==> config.mk <==
export PLATFORM = asap7
export DESIGN_NAME = image_rx_buffer
export DESIGN_NICKNAME = d
export VERILOG_FILES = /design/src/rtl/bnn_img_pkg.sv /design/src/rtl/img_row_mem.sv /design/src/rtl/image_rx_buffer.sv
export SDC_FILE = /design/constraint.sdc
export NUM_CORES = 1
export LEC_CHECK = 0
export ABC_CLOCK_PERIOD_IN_PS = 673
export BUFFER_PORTS_ARGS = -buffer_cell BUFx3_ASAP7_75t_R
export CAP_MARGIN = 40
export CORE_ASPECT_RATIO = 0.7
export CORE_UTILIZATION = 40
export CORNER = BC
export DETAILED_ROUTE_END_ITERATION = 8
export PLACE_DENSITY = 0.65
export SLEW_MARGIN = 20
export SYNTH_ARGS = -nofsm -noshare
export SYNTH_HDL_FRONTEND = slang
export SYNTH_HIERARCHICAL = 1
export SYNTH_MINIMUM_KEEP_SIZE = 0
export SYNTH_SLANG_ARGS = --single-unit
==> constraint.sdc <==
# times in ps, capacitances in fF
create_clock -name clk -period 673 [get_ports clk]
set_clock_uncertainty 20 [all_clocks]
set_input_delay 67.3 -clock clk [delete_from_list [all_inputs] [get_ports clk]]
set_output_delay 67.3 -clock clk [all_outputs]
set_load 2 [all_outputs]
==> src/rtl/bnn_img_pkg.sv <==
// Shared constants and types for the binary input-image receive path.
package bnn_img_pkg;
  localparam int unsigned IMG_WIDTH     = 32;
  localparam int unsigned IMG_HEIGHT    = 32;
  localparam int unsigned NBYTES        = IMG_WIDTH * IMG_HEIGHT / 8;
  localparam int unsigned BYTES_PER_ROW = IMG_WIDTH / 8;
  localparam logic [7:0]  START_BYTE    = 8'hA5;

  typedef enum logic [1:0] {IDLE, LOAD, FULL} img_state_t;
  typedef logic [IMG_WIDTH-1:0] img_row_t;
endpackage

==> src/rtl/img_row_mem.sv <==
// Row-addressed bitmap: byte-lane write port and registered row read port.
module img_row_mem #(
  parameter int unsigned WIDTH = 32,
  parameter int unsigned DEPTH = 32,
  parameter int unsigned RW    = $clog2(DEPTH),
  parameter int unsigned LW    = 2
) (
  input  logic             clk,
  input  logic             rst_n,
  input  logic             wr_en,
  input  logic [RW-1:0]    wr_row,
  input  logic [LW-1:0]    wr_lane,
  input  logic [7:0]       wr_byte,
  input  logic [RW-1:0]    rd_row,
  output logic [WIDTH-1:0] rd_data
);
  localparam int unsigned LANES = WIDTH / 8;

  logic [WIDTH-1:0] mem [DEPTH];

  // Lane 0 is the leftmost byte of the row (columns 0..7 in the top bits).
  always_ff @(posedge clk) begin
    if (wr_en && (32'(wr_row) < DEPTH)) begin
      for (int unsigned l = 0; l < LANES; l++) begin
        if (32'(wr_lane) == l)
          mem[wr_row][WIDTH-1-8*l -: 8] <= wr_byte;
      end
    end
  end

  always_ff @(posedge clk) begin
    if (!rst_n)
      rd_data <= '0;
    else if (32'(rd_row) < DEPTH)
      rd_data <= mem[rd_row];
    else
      rd_data <= '0;
  end
endmodule

==> src/rtl/image_rx_buffer.sv <==
// Frames a start-byte-prefixed binary image from the SPI byte stream into a
// row bitmap and hands it to the inference core via ready/consume.
module image_rx_buffer #(
  parameter int unsigned IMG_WIDTH  = bnn_img_pkg::IMG_WIDTH,
  parameter int unsigned IMG_HEIGHT = bnn_img_pkg::IMG_HEIGHT,
  parameter logic [7:0]  START_BYTE = bnn_img_pkg::START_BYTE
) (
  input  logic                                          clk,
  input  logic                                          rst_n,
  input  logic [7:0]                                    rx_data,
  input  logic                                          rx_valid,
  input  logic                                          clear,
  input  logic                                          img_consume,
  input  logic [$clog2(IMG_HEIGHT)-1:0]                 rd_row,
  output logic [IMG_WIDTH-1:0]                          rd_data,
  output logic                                          img_ready,
  output logic                                          busy,
  output logic                                          overflow,
  output logic [$clog2(IMG_WIDTH*IMG_HEIGHT/8+1)-1:0]   byte_count
);
  import bnn_img_pkg::img_state_t;
  import bnn_img_pkg::IDLE;
  import bnn_img_pkg::LOAD;
  import bnn_img_pkg::FULL;

  localparam int unsigned NBYTES = IMG_WIDTH * IMG_HEIGHT / 8;
  localparam int unsigned BPR    = IMG_WIDTH / 8;
  localparam int unsigned RW     = $clog2(IMG_HEIGHT);
  localparam int unsigned CW     = $clog2(NBYTES + 1);
  localparam int unsigned LW     = (BPR > 1) ? $clog2(BPR) : 1;

  img_state_t      state;
  logic            rv_q;
  logic            evt;
  logic [7:0]      evt_byte;
  logic            wr_en;
  logic [RW-1:0]   wr_row;
  logic [LW-1:0]   wr_lane;

  // Byte is captured on the first high cycle; the event fires one cycle later,
  // so a held level yields exactly one event.
  always_ff @(posedge clk) begin
    if (!rst_n) begin
      rv_q     <= 1'b0;
      evt      <= 1'b0;
      evt_byte <= '0;
    end else begin
      rv_q <= rx_valid;
      evt  <= rx_valid && !rv_q;
      if (rx_valid && !rv_q)
        evt_byte <= rx_data;
    end
  end

  always_comb begin
    wr_en   = rst_n && !clear && evt && (state == LOAD);
    wr_row  = RW'(byte_count / BPR);
    wr_lane = LW'(byte_count % BPR);
  end

  always_ff @(posedge clk) begin
    if (!rst_n || clear) begin
      state      <= IDLE;
      img_ready  <= 1'b0;
      busy       <= 1'b0;
      overflow   <= 1'b0;
      byte_count <= '0;
    end else begin
      case (state)
        IDLE: begin
          if (evt && (evt_byte == START_BYTE)) begin
            state      <= LOAD;
            busy       <= 1'b1;
            byte_count <= '0;
          end
        end
        LOAD: begin
          if (evt) begin
            if (byte_count == CW'(NBYTES - 1)) begin
              state      <= FULL;
              busy       <= 1'b0;
              img_ready  <= 1'b1;
              byte_count <= CW'(NBYTES);
            end else begin
              byte_count <= byte_count + CW'(1);
            end
          end
        end
        FULL: begin
          // Consume outranks a coincident byte, which is then not an overflow.
          if (img_consume) begin
            state      <= IDLE;
            img_ready  <= 1'b0;
            overflow   <= 1'b0;
            byte_count <= '0;
          end else if (evt) begin
            overflow <= 1'b1;
          end
        end
        default: state <= IDLE;
      endcase
    end
  end

  img_row_mem #(
    .WIDTH (IMG_WIDTH),
    .DEPTH (IMG_HEIGHT),
    .RW    (RW),
    .LW    (LW)
  ) u_mem (
    .clk     (clk),
    .rst_n   (rst_n),
    .wr_en   (wr_en),
    .wr_row  (wr_row),
    .wr_lane (wr_lane),
    .wr_byte (evt_byte),
    .rd_row  (rd_row),
    .rd_data (rd_data)
  );
endmodule

==> asap7_excerpts/config.mk <==
# From asap7/config.mk (excerpt)
# The design's config.mk overrides what is set with ?=.
export DONT_USE_CELLS          = *x1p*_ASAP7* *xp*_ASAP7*
export DONT_USE_CELLS          += SDF* ICG*
export MIN_ROUTING_LAYER       ?= M2
export MIN_CLK_ROUTING_LAYER   ?= M4
export MAX_ROUTING_LAYER       ?= M7
==> asap7_excerpts/tech.lef <==
# From asap7/lef/asap7_tech_1x_201209.lef (excerpt)
LAYER M1
  TYPE ROUTING ;
  DIRECTION VERTICAL ;
  PITCH 0.036 ;
  WIDTH 0.018 ;
END M1
LAYER M2
  TYPE ROUTING ;
  DIRECTION HORIZONTAL ;
  WIDTH 0.018 ;
  PITCH 0.045 0.036 ;
END M2
LAYER M3
  TYPE ROUTING ;
  DIRECTION VERTICAL ;
  PITCH 0.036 ;
  WIDTH 0.018 ;
END M3
LAYER M4
  TYPE ROUTING ;
  DIRECTION HORIZONTAL ;
  PITCH 0.048 ;
  WIDTH 0.024 ;
END M4
LAYER M5
  TYPE ROUTING ;
  DIRECTION VERTICAL ;
  PITCH 0.048 ;
  WIDTH 0.024 ;
END M5
LAYER M6
  TYPE ROUTING ;
  DIRECTION HORIZONTAL ;
  PITCH 0.064 ;
  WIDTH 0.032 ;
END M6
LAYER M7
  TYPE ROUTING ;
  DIRECTION VERTICAL ;
  PITCH 0.064 ;
  WIDTH 0.032 ;
  TYPE ROUTING ;
  DIRECTION VERTICAL ;
END M7
# From asap7/lef/asap7sc7p5t_28_R_1x_220121a.lef (excerpt)
SITE asap7sc7p5t
  CLASS CORE ;
  SIZE 0.054 BY 0.270 ;
END asap7sc7p5t
==> asap7_excerpts/setRC.tcl <==
# From asap7/setRC.tcl (excerpt)
# kohm/um and fF/um, for estimates until the routed wires are extracted.
set_layer_rc -layer M2 -resistance 4.62311E-02 -capacitance 1.84542E-01
set_layer_rc -layer M3 -resistance 3.63251E-02 -capacitance 1.53955E-01
set_layer_rc -layer M4 -resistance 2.03083E-02 -capacitance 1.89434E-01
set_layer_rc -layer M5 -resistance 1.93005E-02 -capacitance 1.71593E-01
set_layer_rc -layer M6 -resistance 1.18619E-02 -capacitance 1.76146E-01
set_layer_rc -layer M7 -resistance 1.25311E-02 -capacitance 1.47030E-01
set_wire_rc -signal -resistance 3.23151E-02 -capacitance 1.73323E-01
set_wire_rc -clock -resistance 5.13971E-02 -capacitance 1.44549E-01
==> asap7_excerpts/cells.lib <==
/* Parts of the Liberty data used for synthesis and timing (excerpt, values as in the source).
   Cells: for some kinds of gate, the type with the most instances after synthesis of the first run.
   Some cells of the worst setup path after layout of the first run are included. Delay tables are
   given for some arcs of that path, cut to the rows and columns near its slews and loads. Of an
   arc's conditions, only those that set its delay on the path are kept. Further tables are
   examples, with their first few index points only. Units and nominal conditions, the same in each
   file, are given once. Everything else is left out. */
/* asap7/lib/NLDM/asap7sc7p5t_AO_RVT_FF_nldm_211120.lib.gz */
library (asap7sc7p5t_AO_RVT_FF_nldm_211120) {
  delay_model : table_lookup;
  capacitive_load_unit (1,ff);
  leakage_power_unit : "1pW";
  time_unit : "1ps";
  voltage_unit : "1V";
  nom_temperature : 0;
  nom_voltage : 0.77;
  operating_conditions (PVT_0P77V_0C) {
    process : 1;
    temperature : 0;
    voltage : 0.77;
  }
  cell (AO21x1_ASAP7_75t_R) {
    area : 0.08748;
    leakage_power () {
      value : 82.0151;
    }
    pin (Y) {
      direction : output;
      function : "(A1 * A2) + (B)";
      max_capacitance : 46.08;
    }
    pin (A1) {
      direction : input;
      capacitance : 0.620008;
      rise_capacitance : 0.620008;
      fall_capacitance : 0.611597;
    }
    pin (A2) {
      direction : input;
      capacitance : 0.634173;
      rise_capacitance : 0.634173;
      fall_capacitance : 0.634001;
    }
    pin (B) {
      direction : input;
      capacitance : 0.634463;
      rise_capacitance : 0.626818;
      fall_capacitance : 0.634463;
    }
  }
}
/* asap7/lib/NLDM/asap7sc7p5t_INVBUF_RVT_FF_nldm_220122.lib.gz */
library (asap7sc7p5t_INVBUF_RVT_FF_nldm_211120) {
  lu_table_template (delay_template_7x7_x1) {
    variable_1 : input_net_transition;
    variable_2 : total_output_net_capacitance;
  }
  cell (BUFx2_ASAP7_75t_R) {
    area : 0.0729;
    leakage_power () {
      value : 86.9786;
    }
    pin (Y) {
      direction : output;
      function : "A";
      max_capacitance : 92.16;
    }
    pin (A) {
      direction : input;
      capacitance : 0.577042;
      rise_capacitance : 0.577042;
      fall_capacitance : 0.576706;
    }
  }
  cell (INVx2_ASAP7_75t_R) {
    area : 0.05832;
    pin (Y) {
      direction : output;
      function : "!A";
      max_capacitance : 92.16;
      timing () {
        related_pin : "A";
        timing_sense : negative_unate;
        timing_type : combinational;
        cell_fall (delay_template_7x7_x1) {
          index_1 ("40, 80");
          index_2 ("1.44, 2.88");
          values ( \
            "8.81972, 12.6278", \
            "10.8972, 15.9492" \
          );
        }
      }
    }
    pin (A) {
      direction : input;
      capacitance : 1.32045;
      rise_capacitance : 1.31949;
      fall_capacitance : 1.32045;
    }
  }
}
/* asap7/lib/NLDM/asap7sc7p5t_OA_RVT_FF_nldm_211120.lib.gz */
library (asap7sc7p5t_OA_RVT_FF_nldm_211120) {
  lu_table_template (delay_template_7x7_x1) {
    variable_1 : input_net_transition;
    variable_2 : total_output_net_capacitance;
  }
  cell (OA21x2_ASAP7_75t_R) {
    area : 0.10206;
    leakage_power () {
      value : 118.393;
    }
    pin (Y) {
      direction : output;
      function : "(A1 * B) + (A2 * B)";
      max_capacitance : 92.16;
      timing () {
        related_pin : "B";
        timing_sense : positive_unate;
        timing_type : combinational;
        when : "(A1 * !A2)";
        cell_rise (delay_template_7x7_x1) {
          index_1 ("10, 20, 40");
          index_2 ("1.44, 2.88, 5.76");
          values ( \
            "17.1387, 19.688, 24.067", \
            "18.9316, 21.4773, 25.8598", \
            "21.713, 24.3251, 28.7729" \
          );
        }
      }
    }
    pin (A1) {
      direction : input;
      capacitance : 0.618357;
      rise_capacitance : 0.61012;
      fall_capacitance : 0.618357;
    }
    pin (A2) {
      direction : input;
      capacitance : 0.64849;
      rise_capacitance : 0.64849;
      fall_capacitance : 0.648421;
    }
    pin (B) {
      direction : input;
      capacitance : 0.636321;
      rise_capacitance : 0.636321;
      fall_capacitance : 0.629252;
    }
  }
}
/* asap7/lib/NLDM/asap7sc7p5t_SIMPLE_RVT_FF_nldm_211120.lib.gz */
library (asap7sc7p5t_SIMPLE_RVT_FF_nldm_250407) {
  lu_table_template (delay_template_7x7) {
    variable_1 : input_net_transition;
    variable_2 : total_output_net_capacitance;
  }
  power_lut_template (power_template_7x7) {
    variable_1 : input_transition_time;
    variable_2 : total_output_net_capacitance;
  }
  cell (AND4x1_ASAP7_75t_R) {
    area : 0.10206;
    pin (Y) {
      direction : output;
      function : "(A * B * C * D)";
      max_capacitance : 46.08;
      timing () {
        related_pin : "A";
        timing_sense : positive_unate;
        timing_type : combinational;
        cell_rise (delay_template_7x7) {
          index_1 ("10, 20, 40");
          index_2 ("5.76, 11.52, 23.04");
          values ( \
            "36.3079, 51.8426, 82.1656", \
            "38.8797, 54.4157, 84.7502", \
            "42.9974, 58.6001, 88.9564" \
          );
        }
      }
    }
    pin (A) {
      direction : input;
      capacitance : 0.65759;
      rise_capacitance : 0.656388;
      fall_capacitance : 0.65759;
    }
    pin (B) {
      direction : input;
      capacitance : 0.613859;
      rise_capacitance : 0.613859;
      fall_capacitance : 0.603316;
    }
    pin (C) {
      direction : input;
      capacitance : 0.612111;
      rise_capacitance : 0.612111;
      fall_capacitance : 0.600632;
    }
    pin (D) {
      direction : input;
      capacitance : 0.630056;
      rise_capacitance : 0.630056;
      fall_capacitance : 0.617848;
    }
  }
  cell (NAND2x1_ASAP7_75t_R) {
    area : 0.08748;
    cell_leakage_power : 73.0228;
    leakage_power () {
      value : 73.0228;
    }
    pin (Y) {
      direction : output;
      function : "(!A) + (!B)";
      max_capacitance : 46.08;
      timing () {
        related_pin : "B";
        timing_sense : negative_unate;
        timing_type : combinational;
        cell_fall (delay_template_7x7) {
          index_1 ("40, 80");
          index_2 ("2.88, 5.76, 11.52");
          values ( \
            "17.3905, 25.3686, 37.7962", \
            "21.5665, 32.2384, 48.427" \
          );
        }
      }
      internal_power () {
        related_pin : "B";
        rise_power (power_template_7x7) {
          index_1 ("5, 10, 20");
          index_2 ("0.72, 1.44");
          values ( \
            "0.258992, 0.283162", \
            "0.236216, 0.257186", \
            "0.228164, 0.240709" \
          );
        }
      }
    }
    pin (A) {
      direction : input;
      capacitance : 1.07898;
      rise_capacitance : 1.07898;
      fall_capacitance : 1.04531;
    }
    pin (B) {
      direction : input;
      capacitance : 1.08055;
      rise_capacitance : 1.07894;
      fall_capacitance : 1.08055;
    }
  }
  cell (OR3x1_ASAP7_75t_R) {
    area : 0.08748;
    pin (Y) {
      direction : output;
      function : "(A) + (B) + (C)";
      max_capacitance : 46.08;
      timing () {
        related_pin : "B";
        timing_sense : positive_unate;
        timing_type : combinational;
        cell_fall (delay_template_7x7) {
          index_1 ("10, 20, 40");
          index_2 ("23.04, 46.08");
          values ( \
            "74.8882, 128.115", \
            "77.0935, 130.352", \
            "81.0686, 134.302" \
          );
        }
      }
    }
    pin (A) {
      direction : input;
      capacitance : 0.653695;
      rise_capacitance : 0.653695;
      fall_capacitance : 0.652467;
    }
    pin (B) {
      direction : input;
      capacitance : 0.613187;
      rise_capacitance : 0.60146;
      fall_capacitance : 0.613187;
    }
    pin (C) {
      direction : input;
      capacitance : 0.646268;
      rise_capacitance : 0.633163;
      fall_capacitance : 0.646268;
    }
  }
}
/* asap7/lib/NLDM/asap7sc7p5t_SEQ_RVT_FF_nldm_220123.lib */
library (asap7sc7p5t_SEQ_RVT_FF_nldm_220123) {
  power_lut_template (passive_power_template_7x1) {
    variable_1 : input_transition_time;
  }
  cell (DFFHQNx1_ASAP7_75t_R) {
    area : 0.2916;
    leakage_power () {
      value : 150.698;
    }
    pin (QN) {
      direction : output;
      function : "IQN";
      max_capacitance : 46.08;
    }
    pin (CLK) {
      direction : input;
      capacitance : 0.52201;
      rise_capacitance : 0.517449;
      fall_capacitance : 0.52201;
      internal_power () {
        when : "(!D * !QN)";
        fall_power (passive_power_template_7x1) {
          index_1 ("5, 10, 20");
          values ( \
            "0.729938, 0.724046, 0.718802" \
          );
        }
      }
    }
    pin (D) {
      direction : input;
      capacitance : 0.62135;
      rise_capacitance : 0.62135;
      fall_capacitance : 0.619256;
    }
    ff (IQN,IQNN) {
      clocked_on : "CLK";
      next_state : "!D";
    }
  }
}
# ---- Word level (Yosys, flattened, before mapping)
# Memory sizes are Yosys's and may differ from the RTL's. A register that Yosys moved wholly into a read port is not among the register bits.
# Index checks and enable logic that the tools add are counted.
dict set report totals {
  ff_bits 23
  ramBits 1024
  input_bits 18
  output_inout_bits 43
  mem_count 1
}
# name depth word_bits read_ports rd_clocked_by_memory_dff write_ports line
set memory_table {}
lappend memory_table {u_mem.mem 32 32 1 1 1 img_row_mem.sv:19} ;# logic [WIDTH-1:0] mem [DEPTH];
dict set report classes {
  n_addsub 1
  n_eq_ne 11
  muxes 32
  reduce_logical 21
}
# cell count
set op_table {}
lappend op_table {{two-way mux 8 bit} 4}
lappend op_table {{one-hot mux 8 bit (3 select lines)} 1}
lappend op_table {{two-way mux 1 bit} 20}
lappend op_table {{AND reduction 4 bit} 4}
lappend op_table {{adder 8 x 1 -> 8 bit, second input constant} 1}
lappend op_table {{equality test 8 x 7 -> 1 bit, second input constant} 1}
lappend op_table {{equality test 8 bit, second input constant} 1}
lappend op_table {{two-way mux 2 bit} 4}
lappend op_table {{equality test 2 bit, second input constant} 3}
lappend op_table {{inequality test 2 bit, second input constant} 3}
lappend op_table {{one-hot mux 2 bit (3 select lines)} 1}
lappend op_table {{nonzero test 2 bit} 3}
lappend op_table {{logical AND 1 bit} 5}
lappend op_table {{equality test 2 x 1 -> 1 bit, second input constant} 2}
lappend op_table {{zero test 1 bit} 4}
lappend op_table {{zero test 2 bit} 2}
lappend op_table {{one-hot mux 1 bit (2 select lines)} 2}
lappend op_table {{nonzero test 3 bit} 1}
lappend op_table {{inequality test 2 x 1 -> 1 bit, second input constant} 1}
lappend op_table {{AND reduction 2 bit} 1}
lappend op_table {{logical OR 1 bit} 1}

# ---- Longest topological paths before layout
# Gate-level depths: netlist of the first run.
dict set report depth {
  ltp_word 6
  depth_mapped 13
  depth_no_buf 9
}

# ---- Hierarchy
# Netlist of the first run, hierarchy kept.
# module n_inst cells_each area_per_inst_um2
set modules_own_cells {}
lappend modules_own_cells {img_row_mem 1 5624 718.809}
lappend modules_own_cells {image_rx_buffer 1 126 15.644}

# ---- Worst setup path after synthesis of the first run
# No wires, ideal clock.
dict set report synth_timing {
  path_type {in2reg}
  startpoint {in clear}
  endpoint {mem u_mem.mem[0][29]}
  setup_ps 15.1
  arrival_ps 322.5
  required_time_ps 637.9
  path_slack_ps 315.4
  cell_stages 13
  n_path_buf 4
  cell_sequence {INVx1 > AND4x1 > BUFx2 > NAND2x1 > INVx1 > INVx2 > OR3x1 > BUFx3 > OR4x1 > BUFx3 > BUFx3 > NAND2x1 > OA21x2}
}
dict set report synth_between {
  elab_chain_len 6
}
# item line
set synth_lines {}
lappend synth_lines {{start, declared} image_rx_buffer.sv:12} ;# input logic clear,
lappend synth_lines {{zero test 1 bit} image_rx_buffer.sv:56} ;# wr_en = rst_n && !clear && evt && (state == LOAD);
lappend synth_lines {{logical AND 1 bit (3 in a row)} image_rx_buffer.sv:56}
lappend synth_lines {{via wr_en} image_rx_buffer.sv:36} ;# logic wr_en;
lappend synth_lines {{two-way mux 1 bit} img_row_mem.sv:23} ;# if (wr_en && (32'(wr_row) < DEPTH)) begin
lappend synth_lines {{two-way mux 1 bit (implied by the code)} img_row_mem.sv:26} ;# mem[wr_row][WIDTH-1-8*l -: 8] <= wr_byte;
lappend synth_lines {{end, declared} img_row_mem.sv:19}
# The timed path passes the listed nets, and every way through them passes these cells.

# ---- Worst setup path after layout of the first run
dict set report layout_timing {
  startpoint {reg state[0]}
  endpoint {mem u_mem.mem[21][7]}
}
dict set report layout_between {
  elab_chain_len 4
}
# item line
set layout_lines {}
lappend layout_lines {{start, declared} image_rx_buffer.sv:32} ;# img_state_t state;
lappend layout_lines {{start signal, assigned} image_rx_buffer.sv:63} ;# state <= IDLE;
lappend layout_lines {{start signal, assigned} image_rx_buffer.sv:72} ;# state <= LOAD;
lappend layout_lines {{start signal, assigned} image_rx_buffer.sv:80} ;# state <= FULL;
lappend layout_lines {{equality test 2 x 1 -> 1 bit} image_rx_buffer.sv:56}
lappend layout_lines {{logical AND 1 bit} image_rx_buffer.sv:56}
lappend layout_lines {{via wr_en} image_rx_buffer.sv:36}
lappend layout_lines {{two-way mux 1 bit} img_row_mem.sv:23}
lappend layout_lines {{two-way mux 1 bit (implied by the code)} img_row_mem.sv:26}
# The timed path passes the listed nets, and every way through them passes these cells.

# ---- The excerpt's cells in the synthesized netlist of the first run
# cell count total_area_um2
set synth_cell_usage {}
lappend synth_cell_usage {DFFHQNx1 1079 314.636}
lappend synth_cell_usage {NAND2x1 1066 93.254}
lappend synth_cell_usage {OA21x2 699 71.340}
lappend synth_cell_usage {AO21x1 474 41.466}
lappend synth_cell_usage {BUFx2 395 28.796}
lappend synth_cell_usage {OR3x1 148 12.947}
lappend synth_cell_usage {AND4x1 64 6.532}
lappend synth_cell_usage {INVx2 6 0.350}
lappend synth_cell_usage {{other types (28)} 1819 165.133}
lappend synth_cell_usage {{all cells} 5750 734.453}

# ---- Slew, load and delay along the final worst setup path of the first run
# Extracted parasitics: loads include the wires, and delays are computed at the effective capacitance, not at the whole load.
dict set report layout_path_start {
  path_type {reg2reg}
  launch_clock_arrival_ps 75.4
}
# cell pins edge_in_out wire_delay_in_ps input_slew_ps output_load_fF cell_delay_ps out_arrival_ps
set layout_path_arcs {}
lappend layout_path_arcs {DFFHQNx1 {CLK -> QN} {rise -> fall} 0.0 18.0 3.65 47.6 123.0}
lappend layout_path_arcs {INVx1 {A -> Y} {fall -> rise} 0.1 29.1 3.75 20.9 144.0}
lappend layout_path_arcs {AND4x1 {A -> Y} {rise -> rise} 0.5 29.1 8.12 46.7 191.2}
lappend layout_path_arcs {NAND2x1 {B -> Y} {rise -> fall} 0.5 56.1 9.01 35.2 226.9}
lappend layout_path_arcs {INVx1 {A -> Y} {fall -> rise} 1.9 55.0 4.61 29.9 258.7}
lappend layout_path_arcs {INVx2 {A -> Y} {rise -> fall} 1.0 41.7 2.77 12.4 272.1}
lappend layout_path_arcs {OR3x1 {B -> Y} {fall -> fall} 0.1 15.8 26.28 71.3 343.5}
lappend layout_path_arcs {OR4x1 {B -> Y} {fall -> fall} 25.3 166.0 15.81 86.8 455.7}
lappend layout_path_arcs {NAND2x1 {B -> Y} {fall -> rise} 4.1 91.4 0.73 19.4 479.2}
lappend layout_path_arcs {OA21x2 {B -> Y} {rise -> rise} 0.1 21.1 0.83 18.0 497.2}
dict set report layout_path_end {
  arrival_ps 497.3
  required_time_ps 715.9
  path_slack_ps 218.6
}

==> impl_results.md, run 1 <==
- Clock power share: 0.428
- ANT nets after route: 0
- Post-synthesis sequential area ratio: 0.428
- Area share of the largest cell type after synthesis: 0.428
- Worst path required time: 716 ps
- Predominant post-synthesis flop cell: DFFHQNx1
- Die area: 2010 sq um
- N_diodes: 0
- Crit-path max FO: 23
- Max-slew violations: 0
- Post-Syn Nets: 5768
- Port Buffer Count: 60
- Synthesized area: 734 sq um
- M4 Use GR: 0.0327
- Synth cell types: 36
- Max VDD drop: 2.74 mV
- Warning count from the yosys run: 33
- PD cells: 6560 nW/um^2
- Setup TNS: 0 ps
- Outcome: finished clean
- Clock sinks: 1079
- Ports: 61
- Vias: 49800
- Global-route wire length before repair: 25600 um
- Total CTS buffers: 51
- DR vias/cell: 8.52
- Post-CTS Setup Bufs: 0
- Area leader, netlist: DFFHQNx1
- Die Height: 37.9 um
- Final Hold Fails: 0
- M3 usage: 0.175
- FF+latch count, synth: 1079
- Critical Path Start Type: flip-flop
- Worst-path clk slew: 18 ps
- Relative slew slack: 0.0640
- Kind of critical path: flip-flop to flip-flop
- Core area: 1820 sq um
- NetSw: 1.12 mW
- Worst slew pin tran: 300 ps
- First-pass detailed-route iteration total: 7
- Overall routed net length: 17800 um
- # fillers: 8389
- Max Freq: 2200 MHz
- Vias in the first global route: 40800
- HPWL after detailed placement: 11000 um
- Final core utilization: 0.411
- Top post-synthesis cells by area: DFFHQNx1 43%, NAND2x1 13%, OA21x2 9.7%
- # DRC: 0
- GR Util M2: 0.281
- Crit. End Element: flip-flop
- Post-synthesis async set-or-reset flop share: 0
- CP Data Arrival Time: 497 ps
- Grt total ovfl: 0
- P&R area growth vs syn: 1.98%
- Max-Cap Viols: 0
- Largest net degree at the start of global routing: 104
- Fin nets: 5416
- Layout cell share with drive strength beyond 1: 0.292
- Min-Delay Path Class: input pin to flip-flop
- Routed wire per std cell: 3.05 um
- Internal: 3.80 mW
- Initial Utilization: 0.403
- Initial DRC count: 1297
- H-tree depth: 2
- Root Driver: BUFx16f
- Combinational power share: 0.080
- Setup violators final: 0
- Lkg Pwr: 519 nW
- Final cycle utilization of the critical path: 0.675
- Rows: 132
- Worst skew pair latency: 76 ps
- RSZ-0062 raised after global routing: false
- Die width: 53.2 um
- Overall Global Routing Usage: 0.101
- Synth Area per Inst: 0.128 sq um
- Longest Clk Path Bufs: 3
- CTS tree: built
- Sequential power share: 0.492
- Switching share of power: 0.227
- Routability cong.: 0.571
- GRT Max-Usage Layer: M2
- Commonest non-fill, non-tap cell in the layout: DFFHQNx1
- Post-synthesis cell count: 5750
- Final min period: 454 ps
- Most frequent cells in the layout: 1079 x DFFHQNx1, 1066 x NAND2x1, 699 x OA21x2
==> final timing paths <==
check                               from                         end  slack [ps]  cells after the start
setup / recovery   state[0]$_SDFFE_PP0P_  u_mem/mem[21][7]$_DFFE_PP_         219                      9
hold / removal                rx_data[2]    evt_byte[2]$_SDFFE_PN0P_          13                      4
setup reg to reg   state[0]$_SDFFE_PP0P_  u_mem/mem[21][7]$_DFFE_PP_         219                      9
hold reg to reg   img_ready$_SDFFE_PP0P_      img_ready$_SDFFE_PP0P_          16                      1
==> per-layer routing <==
metal	vias up	wire length [um]
M6	2	0
M4	211	2380
M2	27800	7730
M1	18500	-
M7	-	0
M5	4	269
M3	3264	7430
==> power groups by stage <==
| stage | logic, mW | clock network, mW | registers [mW] |
|---|---|---|---|
| 2_1_floorplan | 0.305 | 0 | 2.51 |
| 3_3_place_gp | 0.375 | 0 | 2.51 |
| 4_1_cts | 0.383 | 2.11 | 2.42 |
| 3_5_place_dp | 0.379 | 0 | 2.51 |
| 5_1_grt | 0.403 | 2.18 | 2.42 |
| 6_report | 0.391 | 2.10 | 2.42 |
==> critical path: stages (launching register included) <==
cell,delay [ps]
DFFHQNx1,48
INVx1,21
AND4x1,47
NAND2x1,35
INVx1,30
INVx2,12
OR3x1,71
OR4x1,87
NAND2x1,19
OA21x2,18
==> what timing repair did <==
item                                   4_1_cts  5_1_grt
gates resized for setup                      0        0
hold buffers                                24        0
endpoints found under the hold margin       16        0
==> cell usage after synthesis (65+ instances only) <==
library cell / number
AND3x1: 109
NAND2x1: 1066
OR4x1: 65
OA21x2: 699
OA211x2: 361
DFFHQNx1: 1079
BUFx2: 395
NOR2x1: 321
BUFx3: 144
OR3x1: 148
AO21x1: 474
OAI21x1: 137
INVx1: 387
OR2x2: 146
==> state kept, by name, indices dropped and copies added (netlist names) <==
name           cells
overflow           1
busy               1
rv_q               1
evt                1
evt_byte           8
u_mem/mem       1024
u_mem/rd_data     32
img_ready          1
byte_count         8
state              2
==> area by class of cell <==
type                       instances  area (sq um)  area share
sequential                      1079           315       0.420
clock inverter                    14          1.62     0.00216
inverter                         395          17.7      0.0237
timing repair buffer             156          18.0      0.0240
multi-input combinational       3715           358       0.478
clock buffer                      80          27.6      0.0369
tap                              398          11.6      0.0155
==> stage by stage <==
step           worst slack (ps)  cells  hold slack [ps]  instance area [sq um]  total power, mW
3_3_place_gp                187   5698             15.5                    712             2.89
3_5_place_dp                178   5713             15.4                    716             2.89
2_1_floorplan               315   5750             14.1                    734             2.81
6_report                    219   5837             13.3                    749             4.91
4_1_cts                     238   5831            0.327                    747             4.92
5_1_grt                     204   5837             3.67                    749             5.00
==> kinds of logic after synthesis <==
logic type,after synthesis,share of synthesized area
buffers and inverters,956,0.0844
flip-flops,1079,0.428
AO/OA/AOI/OAI,1739,0.247
AND/OR/NAND/NOR,1976,0.240
(Power assumes the default switching activity.)
==> inputs of run 2 (changes only) <==
Settings changed: ABC_AREA set to 1, ABC_CLOCK_PERIOD_IN_PS 673 to 370, PLACE_DENSITY 0.65 to 0.67.
Clock period 673 ps to 370 ps, I/O delays scaled along.
==> impl_results.md, run 2 <==
- Min-Delay Path Class: input pin to flip-flop
- Final cycle utilization of the critical path: 0.896
- Initial Utilization: 0.403
- CP Data Arrival Time: 381 ps
- Synthesized area: 838 sq um
- Routability cong.: 0.584
- Final Hold Fails: 0
- Area share of the largest cell type after synthesis: 0.375
- Hold Path Cell Cnt: 7
- Warning count from the yosys run: 33
- PD cells: 10400 nW/um^2
- Ranking of synthesized cells by instance count: 1079 x DFFHQNx1, 1051 x INVx1, 1027 x NOR2x1
- Post-synthesis cell count: 6967
- First-pass detailed-route iteration total: 4
- Setup TNS: 0 ps
- GRT Max-Usage Layer: M2
- Layout Cells excl Fill: 7325
- # fillers: 9967
- Max-slew violations: 0
- Most frequent cells in the layout: 1079 x DFFHQNx1, 1041 x INVx1, 1027 x NOR2x1
- Worst slew pin tran: 203 ps
- Setup violators final: 0
- Most frequent cell after synthesis: DFFHQNx1
- Worst skew pair latency: 82 ps
- Rows: 141
- Initial DRC count: 1074
- Root Driver: BUFx16f
- M4 Use GR: 0.0229
- Commonest non-fill, non-tap cell in the layout: DFFHQNx1
- Predominant post-synthesis flop cell: DFFHQNx1
- Final min period: 331 ps
- Outcome: finished clean
- Area leader, netlist: DFFHQNx1
- GR Util M2: 0.264
- Port Buffer Count: 60
- Overall Global Routing Usage: 0.0972
- Vias: 55200
- Reg area: 315 sq um
- Worst path required time: 420 ps
- Total CTS buffers: 54
- Multi-input logic area: 425 sq um
- Overall routed net length: 18900 um
- Core area: 2080 sq um
- Kind of critical path: flip-flop to flip-flop
- Clock sinks: 1079
- Longest Clk Path Bufs: 3
- Critical Path Most Common Cell: NOR2x1
- CTS tree: built
- Crit. End Element: flip-flop
- Die area: 2290 sq um
- Worst hold start: rd_row[4]
- Synth Area per Inst: 0.120 sq um
- FF+latch count, synth: 1079
- Crit-path slowest cell: NAND2x2
- Critical-path cell list: INVx3, NAND2x1, NOR2x1, AND2x2, AND3x2, BUFx6f, NAND2x2, NOR2x1, AO21x2
- Routed wire per std cell: 2.57 um
- N_diodes: 0
- RSZ-0062 raised after global routing: false
- Global-route wire length before repair: 27900 um
- M3 usage: 0.179
- Max-Cap Viols: 0
- Worst R2R End: u_mem/mem[7][6]$_DFFE_PP_
- Die Height: 40.3 um
- Post-Syn Nets: 6985
- Grt total ovfl: 0
- ANT nets after route: 0
- Layout cell share with drive strength beyond 1: 0.123
- Die width: 56.7 um
- Top delay family on crit path: simple AND/OR/NAND/NOR gates
- Largest net degree at the start of global routing: 86
- Ports: 61
- # DRC: 0
- DR vias/cell: 7.54
- Top post-synthesis cells by area: DFFHQNx1 38%, NOR2x1 11%, NAND2x1 11%
- Hold EP: u_mem/rd_data[19]$_SDFF_PN0_
- Top reg by flops: u_mem/mem
- R2R Path Start: state[0]$_SDFFE_PP0P_
- Vias in the first global route: 47800
- Fin nets: 6873
- Synth cell types: 31
- Reg2Reg Depth: 9
- Top Registers: u_mem/mem x1024, u_mem/rd_data x32
- Crit-path max FO: 17
- Post_cts resized: 0
- H-tree depth: 2
- Critical Path Start Type: flip-flop
- Relative slew slack: 0.367
- P&R area growth vs syn: 3.18%
- CP Buf/Inv Count: 2
- Critical Path Max Stage Delay: 60 ps
- Max Freq: 3020 MHz
- Lkg Pwr: 575 nW
- Post-synthesis sequential area ratio: 0.375
- HPWL after detailed placement: 12700 um
- Max VDD drop: 6.46 mV
- Post-synthesis async set-or-reset flop share: 0
- R2R Setup Slk: 39 ps
- Worst-path clk slew: 15 ps
- Placed insts: 7144
- Max reg flops: 1024
==> run 2: cell types whose count changed after synthesis, sizes merged, moves of 77 or more <==
cell   change
OR2      -138
NAND2     +77
INV      +671
AOI21    +657
NOR2     +710
AO21     +517
OR3      -153
OAI21    +228
BUF       -81
OA211    -353
OA21     -659
==> run 2: report_power, final <==
part | total (mW) | leakage (nW) | internal, mW | switching, mW
logic | 0.605 | 368 | 0.128 | 0.477
registers | 4.40 | 176 | 4.39 | 0.00467
clock network | 4.01 | 30.9 | 2.36 | 1.65
total | 9.01 | 575 | 6.88 | 2.13
==> run 2: worst max path at each step <==
| stage | from | to | cells after the start |
|---|---|---|---|
| 6_report | state[0]$_SDFFE_PP0P_ | u_mem/mem[7][6]$_DFFE_PP_ | 9 |
| 5_1_grt | state[1]$_SDFFE_PP0P_ | u_mem/mem[7][6]$_DFFE_PP_ | 8 |
| 4_1_cts | state[0]$_SDFFE_PP0P_ | u_mem/mem[7][6]$_DFFE_PP_ | 9 |
| 3_5_place_dp | rst_n | u_mem/mem[7][5]$_DFFE_PP_ | 9 |
| 3_3_place_gp | rst_n | u_mem/mem[24][21]$_DFFE_PP_ | 9 |
| 2_1_floorplan | state[0]$_SDFFE_PP0P_ | u_mem/mem[18][7]$_DFFE_PP_ | 12 |
==> run 2: layout make-up <==
type | count | share of cell area
multi-input combinational | 4342 | 0.492
sequential | 1079 | 0.364
inverter | 1066 | 0.0548
timing repair buffer | 312 | 0.0383
clock buffer | 85 | 0.0335
tap | 425 | 0.0143
clock inverter | 16 | 0.00339
==> run 2: worst min-delay path, cell delays in order <==
cell     delay [ps]
BUFx2            11
BUFx3            12
BUFx2            12
BUFx3            15
BUFx16f          16
OAI21x1           8
AOI21x1           8
==> run 2: per-stage QoR <==
stage	setup slack, ps	hold WS [ps]	area (sq um)	power (mW)	utilization
6_report	38.5	13.6	865	9.01	0.416
5_1_grt	32.9	11.4	865	9.17	0.416
4_1_cts	61.3	0.0589	865	9.04	0.416
3_5_place_dp	51.0	17.2	827	5.14	0.397
3_3_place_gp	56.3	16.3	825	5.13	0.397
2_1_floorplan	81.1	15.1	838	5.04	-
==> run 2: cell families (layout without fill, tap and decap cells) <==
group	count (synthesis)	after routing	synth area share
buffers and inverters	1546	1479	0.117
flip-flops	1079	1079	0.375
XOR/XNOR	1	1	0.000191
AO/OA/AOI/OAI	2063	2063	0.254
AND/OR/NAND/NOR	2278	2278	0.253
==> run 2: what timing repair did <==
action / CTS / global route
hold endpoints to repair: 52 / 0
hold buffers: 79 / 0
setup buffers: 0 / 0
==> run 2: routing by layer <==
layer,part of all wire,routed length [um]
M2,0.44,8260
M5,0.012,234
M4,0.11,2080
M3,0.44,8260
M7,0,0
M6,0.00021,4
==> inputs of run 3 (changes only) <==
Settings changed: CTS_BUF_LIST set to BUFx8_ASAP7_75t_R BUFx16f_ASAP7_75t_R, CTS_CLUSTER_SIZE set to 25.
==> impl_results.md, run 3 (same netlist as run 2, synthesis figures left out) <==
- Top Registers: u_mem/mem x1024, u_mem/rd_data x32
- Layout cell share with drive strength beyond 1: 0.121
- Fin nets: 6863
- Final min period: 337 ps
- Combinational power share: 0.073
- CTS tree: built
- Worst-path clk slew: 14 ps
- HPWL after detailed placement: 12700 um
- M4 Use GR: 0.0240
- Clock sinks: 1079
- Vias in the first global route: 47800
- Max-Cap Viols: 0
- Overall Global Routing Usage: 0.0971
- Global-route wire length before repair: 27900 um
- # DRC: 0
- Max-slew violations: 0
- DP Worst Slack: 51.0 ps
- P&R area growth vs syn: 2.18%
- Final Hold Fails: 0
- NetSw: 2.12 mW
- Max Freq: 2960 MHz
- Layout Cells excl Fill: 7313
- Largest net degree at the start of global routing: 86
- Clock power share: 0.395
- Most frequent cells in the layout: 1079 x DFFHQNx1, 1048 x INVx1, 1027 x NOR2x1
- Min-Delay Path Class: input pin to flip-flop
- Lkg Pwr: 566 nW
- Total CTS buffers: 54
- N_diodes: 0
- Kind of critical path: flip-flop to flip-flop
- DR vias/cell: 7.50
- ANT nets after route: 0
- Switching share of power: 0.256
- Final core utilization: 0.412
- Placed Area: 827 sq um
- Crit-path slowest cell: NAND2x2
- Initial DRC count: 1046
- PD cells: 9650 nW/um^2
- Worst Setup SP: state[0]$_SDFFE_PP0P_
- Final Worst Setup Slack: 32.5 ps
- Max reg flops: 1024
- H-tree depth: 2
- Critical Path Max Stage Delay: 63 ps
- Critical Path Start Type: flip-flop
- R2R Path Start: state[0]$_SDFFE_PP0P_
- Critical Path Most Common Cell: NOR2x1
- GR Util M2: 0.263
- Internal: 6.15 mW
- Routability cong.: 0.584
- Worst path required time: 418 ps
- Worst slew pin tran: 214 ps
- Die area: 2290 sq um
- Overall routed net length: 18800 um
- Reg area: 315 sq um
- Ports: 61
- Setup TNS: 0 ps
- Routed wire per std cell: 2.57 um
- Core area: 2080 sq um
- Vias: 54900
- Worst hold start: rd_row[0]
- Rows: 141
- Setup violators final: 0
- # fillers: 10000
- M3 usage: 0.179
- Pwr Total: 8.27 mW
- GRT Max-Usage Layer: M2
- Grt total ovfl: 0
- Placed insts: 7144
- Crit. End Element: flip-flop
- Sequential power share: 0.532
- Commonest non-fill, non-tap cell in the layout: DFFHQNx1
- CP Data Arrival Time: 386 ps
- Longest Clk Path Bufs: 3
- Crit-path max FO: 17
- Die Height: 40.3 um
- Hold_ws: 13.9 ps
- Initial Utilization: 0.403
- Multi-input logic area: 425 sq um
- Max VDD drop: 6.61 mV
- Die width: 56.7 um
- Post-CTS Setup Bufs: 0
- RSZ-0062 raised after global routing: false
- First-pass detailed-route iteration total: 4
- Relative slew slack: 0.332
- # hold bufs at CTS: 69
- Post-route cell area: 857 sq um
- Post_cts resized: 0
- Critical-path cell list: INVx3, NAND2x1, NOR2x1, AND2x2, AND3x2, BUFx6f, NAND2x2, NOR2x1, AO21x2
- Worst skew pair latency: 78 ps
- Final cycle utilization of the critical path: 0.912
- Port Buffer Count: 60
- Top reg by flops: u_mem/mem
- Root Driver: BUFx16f
- Outcome: finished clean
run 3: cell count changes in the layout (fill, tap and decap cells not counted), sizes merged:
cell  before   now
BUF      397   371
INV     1076  1090
run 3: layout make-up:
type	instances	share of cell area
Multi-Input combinational cell	4342	0.497
Tap cell	425	0.0145
Sequential cell	1079	0.367
Clock inverter	30	0.00417
Clock buffer	69	0.0241
Timing Repair Buffer	302	0.0379
Inverter	1066	0.0554
run 3: worst paths after layout:
| path | to | slack (ps) | cells after the start |
|---|---|---|---|
| worst max-delay path | u_mem/mem[7][5]$_DFFE_PP_ | 33 | 9 |
| worst min register to register | u_mem/mem[10][23]$_DFFE_PP_ | 25 | 2 |
| worst max register to register | u_mem/mem[7][5]$_DFFE_PP_ | 33 | 9 |
| worst min-delay path | u_mem/rd_data[14]$_SDFF_PN0_ | 14 | 7 |
run 3: power groups by stage:
stage / Combinational [mW] / Clock (mW) / Sequential (mW)
global route: 0.623 / 3.41 / 4.39
detailed placement: 0.584 / 0 / 4.55
CTS: 0.601 / 3.29 / 4.40
global placement: 0.575 / 0 / 4.55
floorplan: 0.486 / 0 / 4.55
finish: 0.604 / 3.26 / 4.40
run 3: worst max-delay path: cells and delay by family, from the launching register on:
kind,cells,cell delay [ps]
and+or+nand+nor,6,157
DFF,1,51
buffers and inverters,2,33
AOI/OAI and AO/OA,1,20
run 3: metal layers:
metal | vias up | wire length [um]
M7 | - | 0
M6 | 0 | 0
M5 | 2 | 253
M4 | 164 | 2090
M3 | 2992 | 8230
M2 | 30400 | 8250
M1 | 21300 | -
